==> src/rtl/ghost_pkg.sv <==
// ghost_pkg: shared mode codes and axis step/clamp helpers for the ghost controller.
package ghost_pkg;
  localparam int MODE_W = 2;
  localparam logic [MODE_W-1:0] HOME = 2'd0, CHASE = 2'd1, FRIGHT = 2'd2, SCATTER = 2'd3;
  localparam int CW = 16;
  function automatic logic [CW-1:0] clamp(input logic signed [CW:0] v, input logic [CW-1:0] lo, input logic [CW-1:0] hi);
    return (v < $signed({1'b0, lo})) ? lo : (v > $signed({1'b0, hi})) ? hi : v[CW-1:0];
  endfunction
  // up is derived from the target delta: toward follows its sign, away inverts it
  function automatic logic step_up(input logic signed [CW:0] d, input logic away);
    return away ? d[CW] : !d[CW];
  endfunction
  function automatic logic [CW-1:0] step_axis(input logic [CW-1:0] p, input logic up, input logic [CW-1:0] s, input logic [CW-1:0] lo, input logic [CW-1:0] hi);
    logic signed [CW:0] ps, ss;
    ps = $signed({1'b0, p});
    ss = $signed({1'b0, s});
    return clamp(up ? ps + ss : ps - ss, lo, hi);
  endfunction
endpackage

==> src/rtl/ghost_unit.sv <==
// ghost_unit: one ghost's mode FSM, position, release counter and collision check.
module ghost_unit import ghost_pkg::*; #(
  parameter int IDX = 0,
  parameter int X_W = 10,
  parameter int Y_W = 9,
  parameter int HOME_X = 200,
  parameter int HOME_Y = 146,
  parameter int X_MIN = 0,
  parameter int X_MAX = 639,
  parameter int Y_MIN = 0,
  parameter int Y_MAX = 479,
  parameter int STEP = 1,
  parameter int HIT_R = 8,
  parameter int RELEASE_TICKS = 64
) (
  input  logic              clk,
  input  logic              rst,
  input  logic              adv,
  input  logic              f_on,
  input  logic              scatter,
  input  logic [X_W-1:0]    pac_x,
  input  logic [Y_W-1:0]    pac_y,
  output logic [X_W-1:0]    gx,
  output logic [Y_W-1:0]    gy,
  output logic [MODE_W-1:0] mode,
  output logic              hit_c,
  output logic              eaten
);
  localparam int REL = (IDX + 1) * RELEASE_TICKS;
  localparam int RW = $clog2(REL + 1);
  localparam logic signed [CW:0] HR = (CW + 1)'(HIT_R);
  localparam logic [X_W-1:0] CX = (IDX % 2 == 1) ? X_W'(X_MAX) : X_W'(X_MIN);
  localparam logic [Y_W-1:0] CY = (IDX % 4 >= 2) ? Y_W'(Y_MAX) : Y_W'(Y_MIN);
  logic [RW-1:0] rc;
  logic tog, col, mv, use_x, nz, rel, away;
  logic signed [CW:0] dx, dy, ax, ay, tdx, tdy, atx, aty;
  logic [X_W-1:0] tx, nx;
  logic [Y_W-1:0] ty, ny;
  logic [MODE_W-1:0] live;
  always_comb begin
    tx = mode == SCATTER ? CX : pac_x;
    ty = mode == SCATTER ? CY : pac_y;
    dx = $signed({1'b0, CW'(pac_x)}) - $signed({1'b0, CW'(gx)});
    dy = $signed({1'b0, CW'(pac_y)}) - $signed({1'b0, CW'(gy)});
    tdx = $signed({1'b0, CW'(tx)}) - $signed({1'b0, CW'(gx)});
    tdy = $signed({1'b0, CW'(ty)}) - $signed({1'b0, CW'(gy)});
    ax = dx[CW] ? -dx : dx;
    ay = dy[CW] ? -dy : dy;
    atx = tdx[CW] ? -tdx : tdx;
    aty = tdy[CW] ? -tdy : tdy;
    col = ax <= HR && ay <= HR;
    use_x = atx >= aty;
    nz = tdx != '0 || tdy != '0;
    away = mode == FRIGHT;
    mv = adv && nz && (mode == CHASE || mode == SCATTER || (mode == FRIGHT && tog));
    nx = (mv && use_x) ? X_W'(step_axis(CW'(gx), step_up(tdx, away), CW'(STEP), CW'(X_MIN), CW'(X_MAX))) : gx;
    ny = (mv && !use_x) ? Y_W'(step_axis(CW'(gy), step_up(tdy, away), CW'(STEP), CW'(Y_MIN), CW'(Y_MAX))) : gy;
    hit_c = adv && col && (mode == CHASE || mode == SCATTER);
    rel = rc == RW'(REL - 1);
    live = scatter ? SCATTER : CHASE;
  end
  always_ff @(posedge clk or negedge rst)
    if (!rst) begin
      gx <= X_W'(HOME_X);
      gy <= Y_W'(HOME_Y);
      mode <= HOME;
      rc <= '0;
      tog <= 1'b0;
      eaten <= 1'b0;
    end else begin
      eaten <= adv && mode == FRIGHT && col;
      if (adv && mode == FRIGHT && col) begin
        gx <= X_W'(HOME_X);
        gy <= Y_W'(HOME_Y);
        mode <= HOME;
        rc <= '0;
        tog <= 1'b0;
      end else if (adv) begin
        gx <= nx;
        gy <= ny;
        tog <= mode == FRIGHT && !tog;
        rc <= mode == HOME ? rc + 1'b1 : '0;
        mode <= mode == HOME ? (rel ? (f_on ? FRIGHT : live) : HOME) : (f_on ? FRIGHT : live);
      end
    end
endmodule

==> src/rtl/ghost_ctrl.sv <==
// ghost_ctrl: NUM_GHOSTS autonomous ghosts with staggered release, chase, timed fright and collisions.
// Define GHOST_SCATTER_EN to alternate CHASE/SCATTER phases every 256 ticks.
module ghost_ctrl import ghost_pkg::*; #(
  parameter int NUM_GHOSTS = 4,
  parameter int X_W = 10,
  parameter int Y_W = 9,
  parameter int HOME_X = 200,
  parameter int HOME_Y = 146,
  parameter int X_MIN = 0,
  parameter int X_MAX = 639,
  parameter int Y_MIN = 0,
  parameter int Y_MAX = 479,
  parameter int STEP = 1,
  parameter int HIT_R = 8,
  parameter int RELEASE_TICKS = 64,
  parameter int FRIGHT_TICKS = 512
) (
  input  logic                         clk,
  input  logic                         rst,
  input  logic                         tick,
  input  logic                         enable,
  input  logic                         frighten,
  input  logic [X_W-1:0]               pac_x,
  input  logic [Y_W-1:0]               pac_y,
  output logic [NUM_GHOSTS*X_W-1:0]    ghost_x,
  output logic [NUM_GHOSTS*Y_W-1:0]    ghost_y,
  output logic [NUM_GHOSTS*MODE_W-1:0] ghost_mode,
  output logic                         hit,
  output logic [NUM_GHOSTS-1:0]        eaten
);
  localparam int FW = $clog2(FRIGHT_TICKS + 1);
  logic adv, f_on, scatter;
  logic [FW-1:0] ft;
  logic [NUM_GHOSTS-1:0] hc;
  assign adv = tick && enable;
  // fright stays on for this tick unless the timer is about to hit zero
  assign f_on = (frighten && enable) || ft > FW'(1);
  always_ff @(posedge clk or negedge rst)
    if (!rst) begin
      ft <= '0;
      hit <= 1'b0;
    end else begin
      hit <= |hc;
      if (enable && frighten) ft <= FW'(FRIGHT_TICKS);
      else if (adv && ft != '0) ft <= ft - 1'b1;
    end
`ifdef GHOST_SCATTER_EN
  logic [8:0] phase;
  always_ff @(posedge clk or negedge rst)
    if (!rst) phase <= '0;
    else if (adv) phase <= phase + 1'b1;
  assign scatter = phase[8];
`else
  assign scatter = 1'b0;
`endif
  for (genvar i = 0; i < NUM_GHOSTS; i++) begin : g_ghost
    ghost_unit #(
      .IDX(i), .X_W(X_W), .Y_W(Y_W), .HOME_X(HOME_X), .HOME_Y(HOME_Y),
      .X_MIN(X_MIN), .X_MAX(X_MAX), .Y_MIN(Y_MIN), .Y_MAX(Y_MAX),
      .STEP(STEP), .HIT_R(HIT_R), .RELEASE_TICKS(RELEASE_TICKS)
    ) u_ghost (
      .clk(clk), .rst(rst), .adv(adv), .f_on(f_on), .scatter(scatter),
      .pac_x(pac_x), .pac_y(pac_y),
      .gx(ghost_x[i*X_W +: X_W]), .gy(ghost_y[i*Y_W +: Y_W]),
      .mode(ghost_mode[i*MODE_W +: MODE_W]),
      .hit_c(hc[i]), .eaten(eaten[i])
    );
  end
endmodule

==> config.mk <==
export PLATFORM = ihp-sg13g2
export DESIGN_NAME = ghost_ctrl
export DESIGN_NICKNAME = d
export VERILOG_FILES = /design/src/rtl/ghost_pkg.sv /design/src/rtl/ghost_unit.sv /design/src/rtl/ghost_ctrl.sv
export SDC_FILE = /design/constraint.sdc
export NUM_CORES = 1
export LEC_CHECK = 0
export BUFFER_PORTS_ARGS = -buffer_cell sg13g2_buf_2
export CAP_MARGIN = 20
export CORE_MARGIN = 25
export CORE_UTILIZATION = 40
export DETAILED_ROUTE_END_ITERATION = 7
export PLACE_DENSITY = 0.56
export SYNTH_ARGS = -nofsm -noshare
export SYNTH_HDL_FRONTEND = slang
export SYNTH_HIERARCHICAL = 1
export SYNTH_SLANG_ARGS = --single-unit
==> constraint.sdc <==
create_clock -name clk -period 3.38 [get_ports clk]
set_input_delay 0.507 -clock clk [delete_from_list [all_inputs] [get_ports clk]]
set_output_delay 0.507 -clock clk [all_outputs]
set_load 0.03 [all_outputs]
; ---- Yosys cells after proc, flatten, opt, wreduce, memory -nomap -nowiden
; Index checks and enable logic that the tools add are counted.
[op_classes]
order_cmp = 29
n_mux = 119
n_eq_ne = 16
reduce_logical = 111
addsub = 53
[op_table]
columns = operator, n
row1 = 17-bit 2-to-1 mux, 24
row2 = 17-bit negation, 16
row3 = 10-bit 2-to-1 mux, 26
row4 = 9-bit 2-to-1 mux, 27
row5 = 17-bit by 5-bit <= comparator with 1-bit output (second input constant), 8
row6 = 17-bit by 1-bit less-than comparator with 1-bit output (second input constant), 8
row7 = 17-bit nonzero test, 8
row8 = 10-bit by 10-bit subtractor with 11-bit output, 8
row9 = 9-bit by 9-bit subtractor with 10-bit output, 8
row10 = 17-bit >= comparator, 4
row11 = 17-bit by 10-bit > comparator with 1-bit output (second input constant), 4
row12 = 17-bit by 11-bit > comparator with 1-bit output (second input constant), 4
row13 = 8-bit 2-to-1 mux, 6
row14 = 1-bit logical AND, 47
row15 = 10-bit by 1-bit adder with 11-bit output (second input constant), 4
row16 = 10-bit by 1-bit subtractor with 11-bit output (second input constant), 4
row17 = 9-bit by 1-bit adder with 10-bit output (second input constant), 4
row18 = 9-bit by 1-bit subtractor with 10-bit output (second input constant), 4
row19 = 2-bit 2-to-1 mux, 17
row20 = 2-bit nonzero test, 13
row21 = 7-bit 2-to-1 mux, 3
row22 = 8-bit by 1-bit adder with 8-bit output (second input constant), 2
row23 = 2-bit equality test (second input constant), 8
row24 = 1-bit zero test, 16
row25 = other kinds (15), 55
[word_totals]
elab_cells = 354
reg_bits = 135
out_inout_bits = 89
input_bits = 24

; ---- Logic depth before layout (Yosys ltp)
[logic_depth]
depth_word = 12
depth_mapped = 23
ltp_nobuf = 15

; ---- Cells and area by module
; The synthesis kept the hierarchy.
[modules_own_cells]
columns = mod, seq_area_each_um2, area_per_inst_um2, cells_each, instances
row1 = ghost_unit at g_ghost[0].u_ghost, 1469.7, 10680.5, 957, 1
row2 = ghost_unit at g_ghost[3].u_ghost, 1567.6, 10613.4, 953, 1
row3 = ghost_unit at g_ghost[1].u_ghost, 1518.7, 9980.5, 881, 1
row4 = ghost_unit at g_ghost[2].u_ghost, 1518.7, 9515.7, 856, 1
row5 = ghost_ctrl, 538.9, 1099.5, 72, 1

; ---- Worst setup path after synthesis
; OpenSTA, ideal clock, no wires.
[synth_path]
kind = input to register
startpoint = input port pac_y[0]
endpoint = register g_ghost[2].u_ghost.gy[3]
required_ps = 3242
path_stages = 21
path_buffers = 6
arrival_ps = 2840
setup_slack_ps = 402
setup_time_ps = 138
cell_sequence = buf_2 > nor2b_1 > buf_4 > a221oi_1 > buf_2 > nand3b_1 > buf_2 > a21o_1 > and2_1 > buf_2 > a221oi_1 > a21oi_1 > xor2_1 > o21ai_1 > a21oi_1 > a221oi_1 > o21ai_1 > a21o_1 > buf_2 > a21o_1 > a221oi_1
[synth_between]
elab_chain_len = 11
elab_cells_between_ends = 30
cone_classes = add/sub: 4 / order compare: 4 / mux: 10 / reduce/logical: 12
[synth_lines]
columns = element, line
row1 = from (decl), ghost_ctrl.sv:24  ; input logic [Y_W-1:0] pac_y,
row2 = "parallel branches: the longest is 11 deep, another holds 17-bit negation", --
row3 = to (signal assigned), ghost_unit.sv:65  ; gy <= Y_W'(HOME_Y);
row4 = to (signal assigned), ghost_unit.sv:74  ; gy <= Y_W'(HOME_Y);
row5 = to (signal assigned), ghost_unit.sv:80  ; gy <= ny;
row6 = to (decl), ghost_unit.sv:24  ; output logic [Y_W-1:0] gy,
; Parallel ways; which one is timed is not known. The select of a mux whose other input is x is not followed.
; A chain may end at the register's enable or synchronous reset.

; ---- Worst setup path after layout
[layout_path]
startpoint = input port pac_x[1]
endpoint = register g_ghost[0].u_ghost.gy[6]
[layout_between]
elab_chain_len = 9
elab_cells_between_ends = 21
cone_classes = add/sub: 4 / order compare: 2 / mux: 4 / reduce/logical: 11
[layout_lines]
columns = element, line
row1 = from (decl), ghost_ctrl.sv:23  ; input logic [X_W-1:0] pac_x,
row2 = 10-bit 2-to-1 mux, ghost_unit.sv:41  ; tx = mode == SCATTER ? CX : pac_x;
row3 = 10-bit by 10-bit subtractor with 11-bit output, ghost_unit.sv:45  ; tdx = $signed({1'b0, CW'(tx)}) - $signed({1'b0, CW'(gx)});
row4 = 17-bit negation or 17-bit nonzero test (tied branches), "ghost_unit.sv:49, ghost_unit.sv:53"
row5 = 17-bit 2-to-1 mux or 1-bit logical OR (tied branches), "ghost_unit.sv:49, ghost_unit.sv:53"
row6 = 17-bit >= comparator or 1-bit logical AND (tied branches), "ghost_unit.sv:52, ghost_unit.sv:55"
row7 = 1-bit zero test or 1-bit logical AND (tied branches), "ghost_unit.sv:57, ghost_unit.sv:55"
row8 = 1-bit logical AND, ghost_unit.sv:57  ; ny = (mv && !use_x) ? Y_W'(step_axis(CW'(gy), step_up(tdy, away), CW'(STEP), CW'(Y_MIN), CW'(Y_MAX))) : gy;
row9 = 2-bit nonzero test (no line), --
row10 = 2-bit AND reduction (no line), --
row11 = to (signal assigned), ghost_unit.sv:65
row12 = to (signal assigned), ghost_unit.sv:74
row13 = to (signal assigned), ghost_unit.sv:80
row14 = to (decl), ghost_unit.sv:24
; Several ways; a longest one is shown, not always the timed one.

==> reports/qor.yml <==
io-pin-count: 113
drv_fanout: 1
cts_root_buffer: "buf_16"
slew_violations: 0
critPathMaxStageDelay_ns: 0.27
synth-seq-cells: 135
clock_path_buffers: 3
hold_end: "g_ghost[1].u_ghost/rc[1]"
hold_path.class: "flip-flop to flip-flop"
synth_top_area_share_pct: 15.8
arrival_ns: 3.36
critical_path_class: "input pin to flip-flop"
yosys.area.top_type: "dfrbpq_1"
synth_cell_types: 42
syn_area_per_cell_um2: 11.3
wire_per_inst_um: 28.3
postLayoutSetupSlackWorst_ns: 0.200
worstPathMaxFanout: 8
violations: "max-fanout violations"
use_metal4_pct: 0.227
r2r-end: "g_ghost[2].u_ghost/gx[2]"
critPathCaptureType: "flip-flop"
fin_cells: 4053
initial_utilization_pct: 40.4
power_density_nw_per_um2: 352
die_h_um: 374
ys_top_cells_by_area: "dfrbpq_1 16%, o21ai_1 8.8%, nand2_1 6.0%"
dr.pass1.iters: 5
n_fill_cell: 6774
antenna_found_initial: 1
p_leak_nw: 3790
tap_cells: 0
drive_gt1_share_pct: 6.83
die_x_um: 374
critPathRequiredTime_ns: 3.56
num_vias: 27600
synthCells: 3719
switching_share_pct: 46.1
r2r_cells: 20
nets: 4072
p_switching_w: 0.00744
hold-path-cell-count: 1
worstMarginPinSlew_ns: 0.466
place_hpwl_um: 94400
path_cells: "buf_2 -> buf_2 -> buf_1 -> nand2b_1 -> a221oi_1 -> o21ai_1 -> a21oi_2 -> o21ai_1 -> xnor2_1 -> a21o_1 -> a221oi_1 -> nand4_1 -> a221oi_1 -> nand2_1 -> nor4_1 -> buf_2 -> buf_2 -> a221oi_1"
insertion_delay_ns: 0.31
grt_pass1_wl_um: 175000
synth_warnings: 7
grt.metal2_usage_pct: 24.1
synth.most_common_cell: "o21ai_1"
pwr-share-comb_pct: 62.6
gr-usage-metal3_pct: 18.3
htree_num_levels: 5
hold_start: "g_ghost[1].u_ghost/rc[1]"
crit_family: "compound AO/OA/AOI/OAI gates"
grt_max_degree: 17
p_int_w: 0.00868
place_ws_ns: -0.0877
drt_first_iter_violations: 1864
status: "complete, but fails checks"
skew_ns: 0.0140
synthTopCellsByCount: "408 x o21ai_1, 348 x nand2_1, 334 x nor2_1, 277 x a21oi_1, 182 x buf_1"
relSlewSlack_pct: 81.4
viasPerCell: 6.81
critPathSlowestCell: "a221oi_1"
hold_viol_final: 0
final_area_um2: 45900
grt_pass1_vias: 26500
max_cap_violations: 0
syn_area_um2: 41900
min_period_ns: 3.18
ys.flop_type: "dfrbpq_1"
final-setup-viol-count: 0
seq_power_share_pct: 19.4
dpl.cell_count: 3994
ys_seq_area_share_pct: 15.8
timing.rr.start: "g_ghost[2].u_ghost/mode[0]"
ant_nets: 0
grt_use_total_pct: 10.5
die_area_um2: 140000
place_congestion: 0.502
drc: 0
cts_tree: "built"
rows: 85
vdd_drop_max_uv: 8650
rsz0062_at_grt: "false"
cp-start-kind: "input pin"
totalWireLength_um: 115000
fmax_ghz: 0.314
cp.depth: 18
reg2reg_slack_ns: 0.28
placed_area_um2: 43600
syn_to_final_growth_pct: 9.47
diodes: 0
p_clk_share_pct: 18.0
cts.sinks: 135
busiest_layer: "Metal2"
path_buf_inv: 5
overflow: 0
port_buffers: 112
core_area_um2: 104000
min_period_over_period_pct: 94.1
cts-buffers-inserted: 49
clk_pin_slew_ns: 0.02
==> kinds of logic after synthesis <==
| logic type | after synthesis | synth area share, % |
|---|---|---|
| buffers and inverters | 520 | 10.3 |
| muxes | 53 | 2.34 |
| AOI/OAI and AO/OA | 1051 | 26.3 |
| xor gates and xnor gates | 233 | 8.07 |
| and+or+nand+nor | 1726 | 37.2 |
| DFF | 135 | 15.8 |
| other | 1 | 0.0173 |
==> metal layers <==
layer | wire [um] | vias up
Metal3 | 54800 | 780
Metal2 | 55200 | 12900
Metal5 | 73 | -
Metal1 | - | 13900
Metal4 | 4720 | 10
==> worst register-to-register path, stage delays in order, from the launching register on <==
cell,delay [ns]
dfrbpq_1,0.26
and2_2,0.20
buf_1,0.13
buf_2,0.09
buf_2,0.14
buf_1,0.13
o21ai_1,0.09
and3_1,0.11
a22oi_1,0.18
a22oi_1,0.13
xor2_1,0.18
a21oi_1,0.07
o21ai_1,0.10
nand3b_1,0.10
a221oi_1,0.20
a221oi_1,0.15
nor4_2,0.18
or2_1,0.17
buf_2,0.15
o21ai_1,0.06
a221oi_1,0.13
==> sequential cells by signal, summed over array words and instances, names as in the netlist <==
register	cells
g_ghost.u_ghost/gx	40
hit	1
g_ghost.u_ghost/gy	36
g_ghost.u_ghost/tog	4
g_ghost.u_ghost/rc	32
ft	10
g_ghost.u_ghost/mode	8
g_ghost.u_ghost/eaten	4
==> final cells by class <==
| cell class | count | area (um^2) | share of cell area (%) |
|---|---|---|---|
| clock inverters | 7 | 38.1 | 0.0831 |
| tie cells | 4 | 29.0 | 0.0633 |
| clock buffers | 49 | 2220 | 4.85 |
| multi-input cells | 3063 | 30900 | 67.5 |
| flip-flops and latches | 135 | 6610 | 14.4 |
| repair buffers | 619 | 5030 | 11.0 |
| inverters | 176 | 980 | 2.14 |
==> cells in the final DEF, fill, tap and decap left out, types with 49 or more instances in the layout <==
master,Yosys,routed
a21o_1,120,120
a21oi_1,277,277
a221oi_1,159,159
a22oi_1,81,81
and2_1,114,113
and3_1,53,53
buf_1,182,438
buf_16,2,49
buf_2,93,161
dfrbpq_1,135,135
inv_1,166,173
mux2_1,52,52
nand2_1,348,348
nand2b_1,115,115
nand3_1,179,179
nand4_1,79,79
nor2_1,334,334
nor2b_1,86,86
nor3_1,128,128
nor4_1,67,67
o21ai_1,408,408
or2_1,80,80
xnor2_1,174,174
xor2_1,59,59
==> what timing repair did <==
| item | 4_1_cts | 5_1_grt |
|---|---|---|
| setup endpoints to repair | 0 | 22 |
| setup buffers | 0 | 3 |
| hold buffers | 0 | 0 |
| resized for setup | 0 | 2 |
| hold endpoints to repair | 0 | 0 |
==> worst max-delay path by stage <==
stage	slack (ns)	start	end
after floorplan	0.40	pac_y[0]	g_ghost[2].u_ghost/gy[3]
after global placement	-0.04	pac_x[1]	g_ghost[0].u_ghost/gy[3]
after detailed placement	-0.09	pac_x[1]	g_ghost[0].u_ghost/gy[3]
after CTS	0.14	g_ghost[2].u_ghost/mode[0]	g_ghost[2].u_ghost/gx[2]
after global routing	0.0005	g_ghost[2].u_ghost/mode[1]	g_ghost[2].u_ghost/gx[2]
final	0.20	pac_x[1]	g_ghost[0].u_ghost/gy[6]
==> power by group through the flow <==
stage | clock network (W) | registers (W) | logic [W]
2_1_floorplan | 0 | 0.00303 | 0.00771
3_3_place_gp | 0 | 0.00314 | 0.00991
3_5_place_dp | 0 | 0.00313 | 0.00993
4_1_cts | 0.00293 | 0.00312 | 0.00998
5_1_grt | 0.00301 | 0.00319 | 0.0111
6_report | 0.00291 | 0.00312 | 0.0101
==> stage by stage <==
stage,power (W),utilization (%),setup TNS (ns),hold WS (ns)
after floorplan,0.0107,-,0,0.268
after global placement,0.0131,42.0,-0.329,0.284
after detailed placement,0.0131,42.0,-1.23,0.286
after CTS,0.0160,44.2,0,0.295
after global routing,0.0173,44.2,0,0.306
final,0.0161,44.2,0,0.292
No activity file was read; power rests on OpenSTA's default activity.
